<file path="config.mk">
export PLATFORM = ihp-sg13g2
export DESIGN_NAME = control_sequencer
export DESIGN_NICKNAME = d
export VERILOG_FILES = /design/src/rtl/ctrl_pkg.sv /design/src/rtl/ctrl_decode.sv /design/src/rtl/control_sequencer.sv
export SDC_FILE = /design/constraint.sdc
export NUM_CORES = 1
export LEC_CHECK = 0
export BUFFER_PORTS_ARGS = -buffer_cell sg13g2_buf_2
export CAP_MARGIN = 40
export CORE_AREA = 20 20 83 86
export CTS_BUF_LIST = sg13g2_buf_8 sg13g2_buf_16
export CTS_CLUSTER_DIAMETER = 40
export DETAILED_ROUTE_END_ITERATION = 16
export DIE_AREA = 0 0 103 106
export PLACE_DENSITY = 0.45
export SLEW_MARGIN = 20
export SYNTH_ARGS = -nofsm -noshare
export SYNTH_HDL_FRONTEND = slang
export SYNTH_SLANG_ARGS = --single-unit
</file>
<file path="constraint.sdc">
create_clock -name clock -period 0.8 [get_ports clock]
set_input_delay 0.04 -clock clock [delete_from_list [all_inputs] [get_ports clock]]
set_output_delay 0.04 -clock clock [all_outputs]
set_load 0.01 [all_outputs]
</file>
<file path="src/rtl/ctrl_pkg.sv">
// ctrl_pkg: opcodes, microsteps and the strobe word shared by the control sequencer.
package ctrl_pkg;

    typedef enum logic [3:0] {
        OP_NOP = 4'h0,
        OP_LDA = 4'h1,
        OP_ADD = 4'h2,
        OP_SUB = 4'h3,
        OP_STA = 4'h4,
        OP_LDI = 4'h5,
        OP_JMP = 4'h6,
        OP_JC  = 4'h7,
        OP_JZ  = 4'h8,
        OP_OUT = 4'hE,
        OP_HLT = 4'hF
    } opcode_e;

    typedef enum logic [2:0] {
        T0 = 3'd0,
        T1 = 3'd1,
        T2 = 3'd2,
        T3 = 3'd3,
        T4 = 3'd4
    } step_e;

    typedef struct packed {
        logic halt;
        logic pc_inc;
        logic pc_write;
        logic pc_read;
        logic mar_write;
        logic ram_read;
        logic ram_write;
        logic ir_read;
        logic ir_write;
        logic a_read;
        logic a_write;
        logic alu_read;
        logic alu_sub;
        logic b_write;
        logic out_write;
        logic flags_write;
    } ctrl_word_t;

    localparam int NUM_STEPS = 5;

    localparam ctrl_word_t CTRL_FETCH0 = '{pc_read: 1'b1, mar_write: 1'b1, default: 1'b0};
    localparam ctrl_word_t CTRL_FETCH1 = '{ram_read: 1'b1, ir_write: 1'b1, pc_inc: 1'b1, default: 1'b0};
    localparam ctrl_word_t CTRL_HALT   = '{halt: 1'b1, default: 1'b0};

endpackage

</file>
<file path="src/rtl/ctrl_decode.sv">
// ctrl_decode: combinational microcode table (step, opcode, flags) -> strobe word.
// CTRL_COND_JUMP_EN enables JC/JZ; without it they decode as NOP.
module ctrl_decode
    import ctrl_pkg::*;
(
    input  step_e      step_i,
    input  logic [3:0] opcode_i,
    input  logic       carry_i,
    input  logic       zero_i,
    output ctrl_word_t ctrl_o
);

    opcode_e op;
    assign op = opcode_e'(opcode_i);

`ifndef CTRL_COND_JUMP_EN
    logic unused_flags;
    assign unused_flags = carry_i ^ zero_i;
`endif

    always_comb begin
        ctrl_o = '0;
        case (step_i)
            T0: ctrl_o = CTRL_FETCH0;
            T1: ctrl_o = CTRL_FETCH1;
            T2: begin
                case (op)
                    OP_LDA, OP_ADD, OP_SUB, OP_STA: begin
                        ctrl_o.ir_read   = 1'b1;
                        ctrl_o.mar_write = 1'b1;
                    end
                    OP_LDI: begin
                        ctrl_o.ir_read = 1'b1;
                        ctrl_o.a_write = 1'b1;
                    end
                    OP_JMP: begin
                        ctrl_o.ir_read  = 1'b1;
                        ctrl_o.pc_write = 1'b1;
                    end
`ifdef CTRL_COND_JUMP_EN
                    OP_JC: begin
                        ctrl_o.ir_read  = carry_i;
                        ctrl_o.pc_write = carry_i;
                    end
                    OP_JZ: begin
                        ctrl_o.ir_read  = zero_i;
                        ctrl_o.pc_write = zero_i;
                    end
`endif
                    OP_OUT: begin
                        ctrl_o.a_read    = 1'b1;
                        ctrl_o.out_write = 1'b1;
                    end
                    OP_HLT: ctrl_o.halt = 1'b1;
                    default: ;
                endcase
            end
            T3: begin
                case (op)
                    OP_LDA: begin
                        ctrl_o.ram_read = 1'b1;
                        ctrl_o.a_write  = 1'b1;
                    end
                    OP_ADD, OP_SUB: begin
                        ctrl_o.ram_read = 1'b1;
                        ctrl_o.b_write  = 1'b1;
                    end
                    OP_STA: begin
                        ctrl_o.a_read    = 1'b1;
                        ctrl_o.ram_write = 1'b1;
                    end
                    default: ;
                endcase
            end
            T4: begin
                if (op == OP_ADD || op == OP_SUB) begin
                    ctrl_o.alu_read    = 1'b1;
                    ctrl_o.a_write     = 1'b1;
                    ctrl_o.flags_write = 1'b1;
                    ctrl_o.alu_sub     = (op == OP_SUB);
                end
            end
            default: ;
        endcase
    end

endmodule

</file>
<file path="src/rtl/control_sequencer.sv">
// control_sequencer: five-step fetch/execute sequencer with halt latch and reset/halt gating.
// Build option: CTRL_COND_JUMP_EN (JC/JZ), handled inside ctrl_decode.
module control_sequencer
    import ctrl_pkg::*;
(
    input  logic       clock,
    input  logic       reset,
    input  logic [3:0] opcode,
    input  logic       carry_flag,
    input  logic       zero_flag,
    output ctrl_word_t ctrl,
    output logic [2:0] step,
    output logic       halted
);

    step_e      step_q, step_d;
    logic       halted_q, halted_d;
    ctrl_word_t dec;

    ctrl_decode u_decode (
        .step_i   (step_q),
        .opcode_i (opcode),
        .carry_i  (carry_flag),
        .zero_i   (zero_flag),
        .ctrl_o   (dec)
    );

    always_ff @(posedge clock or posedge reset) begin
        if (reset) begin
            step_q   <= T0;
            halted_q <= 1'b0;
        end else begin
            step_q   <= step_d;
            halted_q <= halted_d;
        end
    end

    // The counter still advances on the HLT edge, so a halted machine rests in T3.
    always_comb begin
        step_d   = halted_q ? step_q : (step_q == T4 ? T0 : step_e'(step_q + 3'd1));
        halted_d = halted_q | dec.halt;
    end

    always_comb begin
        ctrl   = reset ? '0 : (halted_q ? CTRL_HALT : dec);
        step   = step_q;
        halted = halted_q;
    end

endmodule

</file>
== After elaboration in Yosys (flattened, before gate mapping) ==
Index checks and enable logic that the tools add are counted.
Word-level totals
  bits of input ports: 8
  word-level logic and storage cells: 50
  bits in registers: 4
  bits in read-only memories: 0
  memories: 0
  output and inout bits: 20
  RAM bits: 0
  bits in latches: 0
Operators by class
  shift operators: 0
  reduce and logical (&&, ||, !) cells: 6
  div/mod/pow operators: 0
  $mul: 0
  magnitude comparators: 0
  equality and inequality tests: 12
  bitwise logic cells: 1
  add/subtract/negate cells: 1
  muxes and demuxes: 28
Operators with widths (count)
  16-bit 2-to-1 mux: 2
  1-bit 2-to-1 mux: 19
  4-bit by 3-bit equality test with 1-bit output, second input constant: 3
  4-bit by 2-bit equality test with 1-bit output, second input constant: 2
  4-bit equality test, second input constant: 2
  3-bit by 2-bit equality test with 1-bit output, second input constant: 2
  3-bit 2-to-1 mux: 2
  6-bit OR reduction: 1
  4-bit by 1-bit equality test with 1-bit output, second input constant: 1
  1-bit case mux with 2 select lines: 2
  2-bit case mux with 2 select lines: 1
  4-bit OR reduction: 1
  3-bit by 1-bit adder with 3-bit output, second input constant: 1
  3-bit by 1-bit equality test with 1-bit output, second input constant: 1
  3-bit equality test, second input constant: 1
  3-bit zero test: 1
  1-bit case mux with 3 select lines: 1
  3-bit OR reduction: 1
  2-bit 2-to-1 mux: 1
  2-bit OR reduction: 1
  1-bit logical OR: 1
  1-bit bitwise OR: 1

== Logic depth before layout (Yosys ltp) ==
Gate-level depths: netlist (run 1).
  depth in word-level cells: 6
  gate-level depth with buffers: 4
  gate-level depth less buffers: 3

== Modules after synthesis ==
From an unflattened synthesis (run 1), not the netlist that was laid out.
Unflattened totals
  cells, all modules: 72
  area, all modules: 881.8 µm²
Modules (own cells, without submodules)
  control_sequencer: cells each 34, instances 1, sequential area each 196.0 µm², area each 491.7 µm²
  ctrl_decode: cells each 38, instances 1, sequential area each 0.0 µm², area each 390.1 µm²

== Worst setup path before layout (run 1) ==
No wires, ideal clock.
  path type: reg-to-output
  from: register step_q[2], in the netlist step[2]
  to: output port ctrl[14] (netlist name)
  stages on the path, launching flop included: 5
  path slack: 11 ps
  path buffers: 1
  data arrival time: 749 ps
  data required time: 760 ps
  cells stage by stage: dfrbpq_1 or2_2 or2_2 nor2_1 buf_1
RTL lines
  from (decl): line control_sequencer.sv:16  | step_e step_q, step_d;
  from (signal assigned): line control_sequencer.sv:33  | step_q <= step_d;
  to (decl): line control_sequencer.sv:11  | output ctrl_word_t ctrl,

==> impl_metrics.env, run 1 <==
export IMPL_status="complete, but fails checks"
export IMPL_violations="setup timing"
export IMPL_cts_tree="done"
export IMPL_r2r_slack_ps=30
export IMPL_grt_pass1_vias=572
export IMPL_placed_cells=90
export IMPL_fin_crit_sh_pct=111
export IMPL_swShare_pct=16.2
export IMPL_routedWlPerCell_um=22.8
export IMPL_yosysWarnings=1
export IMPL_diodes=0
export IMPL_num_rows=16
export IMPL_fin_ws_ps=-90.3
export IMPL_groute_usage_overall_pct=3.00
export IMPL_combPwrFrac_pct=8.5
export IMPL_antenna_left=0
export IMPL_power_switching_w=0.000109
export IMPL_syn_nets=67
export IMPL_hp_class="input pin to asynchronous set/reset pin"
export IMPL_path_max_fanout=4
export IMPL_die_x_um=103
export IMPL_start_util_pct=20.3
export IMPL_clockBufferDepth=2
export IMPL_seq_area_frac_synth_pct=25.6
export IMPL_drtPass1Iterations=2
export IMPL_syn_inst=59
export IMPL_pwr_share_seq_pct=39.4
export IMPL_postPlaceCellArea_um2=1030
export IMPL_ir_worst_vdd_v=0.00607
export IMPL_hold_viol=0
export IMPL_tns_ps=-900
export IMPL_crit_required_ps=760
export IMPL_ioPinCount=28
export IMPL_pwr_share_clk_pct=52.1
export IMPL_grt_overflow_total=0
export IMPL_synth_top_area_share_pct=25.6
export IMPL_seq_area_um2=203
export IMPL_clk_pin_slew_ps=20
export IMPL_worstSetupPathType="register to output port"
export IMPL_synth_largest_area_cell="dfrbpq_1"
export IMPL_worst_ep_arrival_time_ps=850
export IMPL_num_vias=554
export IMPL_cts_root_buf="buf_8"
export IMPL_numCtsBuffers=3
export IMPL_r2r_end="step[2]"
export IMPL_drc_errors=0
export IMPL_setup_violations=14
export IMPL_max_slew_margin_pct=93.4
export IMPL_fp_dieH_um=106
export IMPL_syn_avg_cell_area_um2=13.0
export IMPL_synth_area_um2=766
export IMPL_grt_pass1_wl_um=3510
export IMPL_drv_cap=0
export IMPL_nWellTaps=0
export IMPL_nNetsFinal=113
export IMPL_stdcell_count=103
export IMPL_gp_congestion=0.498
export IMPL_htreeDepth=1
export IMPL_synthTopCellsByArea="dfrbpq_1 26%, and4_1 7.6%, a21o_1 6.6%, xnor2_1 5.7%, nor2b_1 4.7%"
export IMPL_p_leak_nw=164
export IMPL_totalWireLength_um=2350
export IMPL_synthMostInstantiatedCell="inv_1"
export IMPL_drt_iter0_markers=34
export IMPL_critPathCaptureType="output port"
export IMPL_powerDensity_nw_per_um2=541
export IMPL_area_growth_pct=62.3
export IMPL_synthFlopType="dfrbpq_1"
export IMPL_multi_input_area_um2=573
export IMPL_antenna_found_initial=0
export IMPL_fin_skew_ps=1.77
export IMPL_cts_sinks=4
export IMPL_fp_coreArea_um2=3770
export IMPL_routed_via_density=5.38
export IMPL_portBuffers=25
export IMPL_clock_fmax_ghz=1.12
export IMPL_clk_insertion_delay_late_ps=120
export IMPL_grt_max_degree=9
export IMPL_rsz0062_at_grt="true"
export IMPL_r2r_start="step[0]"
export IMPL_dp_hpwl_um=1850
export IMPL_final_area_um2=1240
export IMPL_worstSetupStartpointType="register"
export IMPL_die_area_um2=10900
export IMPL_ys_types=25
export IMPL_startpoint="halted"
export IMPL_drv_fanout=0
export IMPL_drive_gt1_share_pct=47.6
export IMPL_maxSlewViolCount=0
export IMPL_fillers=268
export IMPL_reg2reg_depth=4
export IMPL_tightest_slew_ps=164
export IMPL_crit_end="ctrl[2]"
export IMPL_ys_ff_latch=4
export IMPL_min_period_ps=890
export IMPL_internal_power_w=0.000563
==> power groups by stage <==
stage | clock network (W) | registers [W] | logic [W]
after floorplan | 0 | 0.000266 | 0.0000237
after detailed placement | 0 | 0.000266 | 0.0000491
after global placement | 0 | 0.000266 | 0.0000485
after global routing | 0.000367 | 0.000265 | 0.0000634
after CTS | 0.000351 | 0.000265 | 0.0000549
final | 0.000350 | 0.000265 | 0.0000569
==> cells by family (layout without fill, tap and decap cells) <==
| group | count (synthesis) | count (layout) | synth area share (%) |
|---|---|---|---|
| buffers and inverters | 8 | 52 | 6.64 |
| flip-flops | 4 | 4 | 25.6 |
| AO/OA/AOI/OAI | 10 | 10 | 14.0 |
| AND/OR/NAND/NOR | 33 | 33 | 45.5 |
| multiplexers | 1 | 1 | 2.61 |
| XOR/XNOR | 3 | 3 | 5.69 |
==> cells in the final DEF, fill, tap and decap left out <==
master,synthesis,layout
nor3_2,2,3
and3_1,1,1
inv_1,5,5
nor4_2,0,3
nor2b_2,1,2
or2_1,2,2
nor2_2,0,1
a22oi_1,1,1
a21o_1,4,4
nor2b_1,4,3
a21oi_1,3,2
buf_2,1,27
nor2_1,4,3
nor3_1,2,1
or2_2,2,2
buf_8,0,3
o21ai_1,2,2
mux2_2,1,1
nand4_1,1,1
a21oi_2,0,1
and4_2,0,1
nand2b_2,1,1
and2_1,2,2
nand2_1,2,2
nand2b_1,2,2
xnor2_1,3,3
buf_1,2,17
dfrbpq_2,0,4
and4_1,4,3
==> worst max-delay path, cell delays in order, from the launching register on <==
cell,delay (ps)
dfrbpq_2,190
nand2b_2,130
nor3_2,150
and4_1,170
buf_2,90
==> area by class of cell <==
cell class | count | share of cell area (%)
multi-input combinational | 47 | 46.1
clock buffer | 3 | 5.69
inverter | 5 | 2.19
sequential | 4 | 16.4
timing repair buffer | 44 | 29.6
==> registers in the layout, summed over array words and instances (netlist names) <==
register / flops
step: 3
halted: 1
==> per-layer routing <==
layer	routed length, µm	GRT usage, %	up-vias
Metal4	6	0	0
Metal5	0	0	-
Metal2	1300	7.82	257
Metal3	1040	4.64	2
Metal1	-	-	295
==> worst min path at each step <==
| stage | start | endpoint | slack [ps] |
|---|---|---|---|
| 2_1_floorplan | reset | ctrl[15] | 120 |
| 3_3_place_gp | reset | ctrl[15] | 280 |
| 3_5_place_dp | reset | ctrl[15] | 270 |
| 4_1_cts | reset | halted | 230 |
| 5_1_grt | reset | halted | 240 |
| 6_report | reset | halted | 230 |
==> per-stage QoR <==
step                      util [%]  total power [W]  worst slack, ps  hold slack, ps
after detailed placement      27.4         0.000315            -15.2             275
after CTS                     32.2         0.000671            -93.7             233
after global routing          32.9         0.000695             -150             240
final                         32.9         0.000672            -90.3             228
after global placement        27.4         0.000314            -13.3             277
after floorplan                  -         0.000289             10.6             115
==> repair_timing <==
item | CTS | global route
setup endpoints to repair | 15 | 17
endpoints found under the hold margin | 0 | 0
setup buffers | 8 | 2
gates resized for setup | 10 | 4
hold buffers | 0 | 0
pin swaps | 12 | 4
No activity file was read; power rests on OpenSTA's default activity.
==> run 2, diff against run 1 <==
--- a/config.mk
+++ b/config.mk
@@ -7,12 +7,14 @@
 export LEC_CHECK = 0
 export BUFFER_PORTS_ARGS = -buffer_cell sg13g2_buf_2
 export CAP_MARGIN = 40
+export CELL_PAD_IN_SITES_DETAIL_PLACEMENT = 0
+export CELL_PAD_IN_SITES_GLOBAL_PLACEMENT = 1
 export CORE_AREA = 20 20 83 86
 export CTS_BUF_LIST = sg13g2_buf_8 sg13g2_buf_16
 export CTS_CLUSTER_DIAMETER = 40
 export DETAILED_ROUTE_END_ITERATION = 16
 export DIE_AREA = 0 0 103 106
-export PLACE_DENSITY = 0.45
+export PLACE_DENSITY = 0.58
 export SLEW_MARGIN = 20
 export SYNTH_ARGS = -nofsm -noshare
 export SYNTH_HDL_FRONTEND = slang
==> run 2 against run 1 <==
  * The flow still finishes with violations (setup timing)
  * Clock-buffer cell count unchanged
  * Combinational power decreased by 4.4%
  * Via count decreased by 7.4%
  * Cell count decreased by 3.9%
  * First-iteration DRC count decreased by 35%
  * Hold slack got worse by 1.8 ps
  * Critical path type unchanged
  * Largest cell class unchanged
  * Highest routed layer is now Metal3
==> impl_metrics.env, run 2 (synthesized netlist as in run 1, its figures left out) <==
export IMPL_status="complete, but fails checks"
export IMPL_violations="setup timing"
export IMPL_totalWireLength_um=2220
export IMPL_r2r_end="halted"
export IMPL_nWellTaps=0
export IMPL_max_slew_margin_pct=92.6
export IMPL_crit_required_ps=760
export IMPL_clk_insertion_delay_late_ps=120
export IMPL_finalPower_w=0.000658
export IMPL_hp_class="input pin to asynchronous set/reset pin"
export IMPL_worstSetupPathType="register to output port"
export IMPL_fin_ws_ps=-77.7
export IMPL_tightest_slew_ps=185
export IMPL_ioPinCount=28
export IMPL_area_growth_pct=59.0
export IMPL_antenna_left=0
export IMPL_clk_pin_slew_ps=20
export IMPL_path_max_fanout=4
export IMPL_grt_pass1_vias=564
export IMPL_fp_coreArea_um2=3770
export IMPL_largest_register_ffs=3
export IMPL_final_cell_mix="27 x buf_2, 13 x buf_1, 5 x inv_1"
export IMPL_pwr_share_seq_pct=40.3
export IMPL_nNetsFinal=109
export IMPL_drv_cap=0
export IMPL_drc_errors=0
export IMPL_drv_fanout=0
export IMPL_grt_max_degree=9
export IMPL_ir_worst_vdd_v=0.00453
export IMPL_powerDensity_nw_per_um2=541
export IMPL_setup_violations=15
export IMPL_min_period_ps=878
export IMPL_dp_hpwl_um=1830
export IMPL_power_switching_w=0.0000978
export IMPL_pwr_share_clk_pct=51.5
export IMPL_htreeDepth=1
export IMPL_diodes=0
export IMPL_fin_skew_ps=0.281
export IMPL_p_leak_nw=162
export IMPL_drtPass1Iterations=3
export IMPL_reg2reg_depth=6
export IMPL_cts_sinks=4
export IMPL_wl_metal4_um=0
export IMPL_routed_via_density=5.18
export IMPL_fin_crit_sh_pct=110
export IMPL_rsz0062_at_grt="true"
export IMPL_clockBufferDepth=2
export IMPL_fp_dieH_um=106
export IMPL_combPwrFrac_pct=8.3
export IMPL_start_util_pct=20.3
export IMPL_drive_gt1_share_pct=49.5
export IMPL_die_area_um2=10900
export IMPL_worstSetupStartpointType="register"
export IMPL_final_common_cell="buf_2"
export IMPL_wl_metal2_um=1230
export IMPL_swShare_pct=14.9
export IMPL_die_x_um=103
export IMPL_metal3_length_um=993
export IMPL_num_rows=16
export IMPL_num_vias=513
export IMPL_holdWs_ps=226
export IMPL_placement_setup_worst_slack_ps=-0.436
export IMPL_routedWlPerCell_um=22.5
export IMPL_grt_pass1_wl_um=3430
export IMPL_cts_root_buf="buf_8"
export IMPL_cts_hold_buf=0
export IMPL_drt_iter0_markers=22
export IMPL_critPathCaptureType="output port"
export IMPL_worst_ep_arrival_time_ps=840
export IMPL_portBuffers=25
export IMPL_r2r_start="step[2]"
export IMPL_tns_ps=-757
export IMPL_maxSlewViolCount=0
export IMPL_internal_power_w=0.000560
export IMPL_clock_fmax_ghz=1.14
export IMPL_grt_overflow_total=0
export IMPL_numCtsBuffers=3
export IMPL_antenna_found_initial=0
export IMPL_groute_usage_overall_pct=2.92
export IMPL_hold_viol=0
export IMPL_gp_congestion=0.496
export IMPL_r2r_slack_ps=10
export IMPL_cts_tree="done"
==> run 2: worst max path at each step <==
stage	cells past startpoint	from	endpoint	slack (ps)
after detailed placement	4	step[2]	ctrl[6]	-0.4
after global routing	4	step[2]	ctrl[9]	-120
after floorplan	4	step[2]	ctrl[14]	10
final	4	step[2]	ctrl[9]	-80
after CTS	4	step[2]	ctrl[6]	-70
after global placement	4	step[2]	ctrl[6]	-5
==> run 2: layer usage <==
| layer | vias up | part of all wire, % | track usage, % |
|---|---|---|---|
| Metal1 | 286 | - | - |
| Metal2 | 227 | 55 | 7.40 |
| Metal3 | 0 | 45 | 4.67 |
| Metal4 | 0 | 0 | 0 |
| Metal5 | - | 0 | 0 |
==> run 2: power groups by stage <==
stage	Clock [W]	Combinational [W]	Sequential [W]
after floorplan	0	0.0000237	0.000266
after CTS	0.000344	0.0000524	0.000265
after global placement	0	0.0000494	0.000266
after detailed placement	0	0.0000494	0.000266
after global routing	0.000355	0.0000603	0.000265
final	0.000339	0.0000544	0.000265
==> run 2: worst max-delay path, stage by stage, from the launching register on <==
cell and delay (ps):
dfrbpq_2 180, or2_2 160, nor3_2 130, and4_1 170, buf_2 90
==> run 2: through the flow <==
stage	instance area [µm²]	utilization (%)	cells
2_1_floorplan	766	-	59
3_3_place_gp	1030	27.4	90
3_5_place_dp	1030	27.4	90
4_1_cts	1170	31.1	96
5_1_grt	1220	32.3	99
6_report	1220	32.3	99
==> run 2: area by class of cell <==
type	instances	area, µm²
sequential	4	203
timing repair buffer	40	339
multi-input combinational	47	577
clock buffer	3	70.8
fill	281	2560
inverter	5	27.2
==> run 2: repair_timing <==
| action | in CTS | in global routing |
|---|---|---|
| setup buffers | 3 | 3 |
| pin swaps | 12 | 1 |
| cloned | 0 | 0 |
| setup endpoints to repair | 15 | 16 |
| gates resized for setup | 10 | 4 |
==> run 3, diff against run 2 <==
--- a/config.mk
+++ b/config.mk
@@ -15,6 +15,7 @@
 export DETAILED_ROUTE_END_ITERATION = 16
 export DIE_AREA = 0 0 103 106
 export PLACE_DENSITY = 0.58
+export RECOVER_POWER = 50
 export SLEW_MARGIN = 20
 export SYNTH_ARGS = -nofsm -noshare
 export SYNTH_HDL_FRONTEND = slang
==> run 3 against run 2 <==
  * The run still ends with setup timing unresolved
  * Maximum frequency hardly changed
  * Clock power barely moved
  * First-iteration DRC count fell by 4.5%
  * Cell area is 0.15% lower
  * Flip-flop and latch count stayed put
  * Clock-buffer cell count is the same
  * Hold slack is essentially flat
  * Global-route usage did not move
==> impl_metrics.env, run 3 (synthesized netlist as in run 1, its figures left out) <==
export IMPL_crit_family="simple AND/OR/NAND/NOR gates"
export IMPL_num_rows=16
export IMPL_fin_ws_ps=-77.6
export IMPL_critPathCaptureType="output port"
export IMPL_metal3_length_um=984
export IMPL_r2r_slack_ps=10
export IMPL_antenna_left=0
export IMPL_cts_hold_buf=0
export IMPL_diodes=0
export IMPL_setup_violations=15
export IMPL_final_common_cell="buf_2"
export IMPL_drc_errors=0
export IMPL_ioPinCount=28
export IMPL_fin_util_pct=32.2
export IMPL_cts_sinks=4
export IMPL_wl_metal2_um=1240
export IMPL_num_vias=510
export IMPL_worstSetupPathType="register to output port"
export IMPL_p_leak_nw=162
export IMPL_portBuffers=25
export IMPL_hp_class="input pin to asynchronous set/reset pin"
export IMPL_drive_gt1_share_pct=48.5
export IMPL_wl_metal4_um=0
export IMPL_totalWireLength_um=2220
export IMPL_maxSlewViolCount=0
export IMPL_die_area_um2=10900
export IMPL_worst_ep_arrival_time_ps=840
export IMPL_clk_insertion_delay_late_ps=120
export IMPL_groute_usage_overall_pct=2.92
export IMPL_grt_pass1_wl_um=3430
export IMPL_antenna_found_initial=0
export IMPL_min_period_ps=878
export IMPL_r2r_start="step[2]"
export IMPL_grt_pass1_vias=564
export IMPL_drt_iter0_markers=21
export IMPL_powerDensity_nw_per_um2=541
export IMPL_placed_cells=90
export IMPL_drv_cap=0
export IMPL_fin_skew_ps=0.291
export IMPL_tightest_slew_ps=185
export IMPL_placement_setup_worst_slack_ps=-0.436
export IMPL_drtPass1Iterations=3
export IMPL_drv_fanout=0
export IMPL_cts_root_buf="buf_8"
export IMPL_dp_hpwl_um=1830
export IMPL_hold_viol=0
export IMPL_gp_congestion=0.496
export IMPL_final_cell_mix="26 x buf_2, 14 x buf_1, 5 x inv_1"
export IMPL_max_stage_delay_ps=180
export IMPL_stdcell_count=99
export IMPL_htreeDepth=1
export IMPL_fin_crit_sh_pct=110
export IMPL_highest_layer="Metal3"
export IMPL_slowest_stage="dfrbpq_2"
export IMPL_clock_fmax_ghz=1.14
export IMPL_max_slew_margin_pct=92.6
export IMPL_grt_max_degree=9
export IMPL_routedWlPerCell_um=22.4
export IMPL_fp_coreArea_um2=3770
export IMPL_r2r_end="halted"
export IMPL_start_util_pct=20.3
export IMPL_numCtsBuffers=3
export IMPL_rsz0062_at_grt="true"
export IMPL_largest_register_ffs=3
export IMPL_reg2reg_depth=6
export IMPL_startpoint="step[2]"
export IMPL_nWellTaps=0
export IMPL_path_buf_inv=1
export IMPL_status="complete, but fails checks"
export IMPL_violations="setup timing"
export IMPL_die_x_um=103
export IMPL_ir_worst_vdd_v=0.00453
export IMPL_crit_required_ps=760
export IMPL_nNetsFinal=109
export IMPL_fp_dieH_um=106
export IMPL_routed_via_density=5.15
export IMPL_worstPathCellList="or2_2 -> nor3_2 -> and4_1 -> buf_2"
export IMPL_cts_tree="done"
export IMPL_clockBufferDepth=2
export IMPL_grt_overflow_total=0
export IMPL_cp_depth=4
export IMPL_area_growth_pct=58.8
export IMPL_path_max_fanout=4
export IMPL_crit_end="ctrl[9]"
export IMPL_worstSetupStartpointType="register"
export IMPL_clk_pin_slew_ps=20
[run 3: changes by cell type in the layout (fill, tap and decap cells not counted)]
cell   delta
buf_1     +1
buf_2     -1
[run 3: worst min-delay path by stage]
| stage | cells past startpoint | slack, ps | to |
|---|---|---|---|
| finish | 2 | 230 | step[0] |
| global route | 2 | 240 | step[2] |
| CTS | 2 | 220 | step[2] |
| detailed placement | 3 | 280 | ctrl[15] |
| global placement | 3 | 280 | ctrl[15] |
| floorplan | 1 | 120 | ctrl[15] |
[run 3: cell type report]
class / instances / area, µm²
Clock buffer: 3 / 70.8
Multi-Input combinational cell: 47 / 577
Fill cell: 281 / 2560
Inverter: 5 / 27.2
Sequential cell: 4 / 203
Timing Repair Buffer: 40 / 337
[run 3: report_power, final]
| part | total, W | switching [W] | internal [W] |
|---|---|---|---|
| combinational | 0.0000544 | 0.0000330 | 0.0000214 |
| sequential | 0.000265 | 0 | 0.000265 |
| clock | 0.000339 | 0.0000647 | 0.000274 |
| total | 0.000658 | 0.0000977 | 0.000560 |
[run 3: metal layers]
layer   GRT usage [%]  vias up
Metal1              -      286
Metal2           7.40      224
Metal3           4.67        0
Metal4              0        0
Metal5              0        -
[run 3: repair_timing]
item,4_1_cts,5_1_grt
pin swaps,12,1
gates resized for setup,10,4
setup buffers,3,3
setup endpoints to repair,15,16
[run 3: worst reg2reg max path: stages (launching register included)]
cell and delay (ps):
dfrbpq_2 180, buf_1 80, nor2b_1 70, nand4_1 150, buf_1 100, buf_1 60
nand2_1 30
[run 3: metrics by stage]
stage	hold WS, ps	instance area [µm²]	power, W	setup TNS [ps]
final	226	1220	0.000658	-757
after global placement	281	1030	0.000315	-5.05
after detailed placement	280	1030	0.000315	-0.436
after CTS	225	1170	0.000661	-799
after floorplan	115	766	0.000289	0
after global routing	239	1220	0.000680	-1650
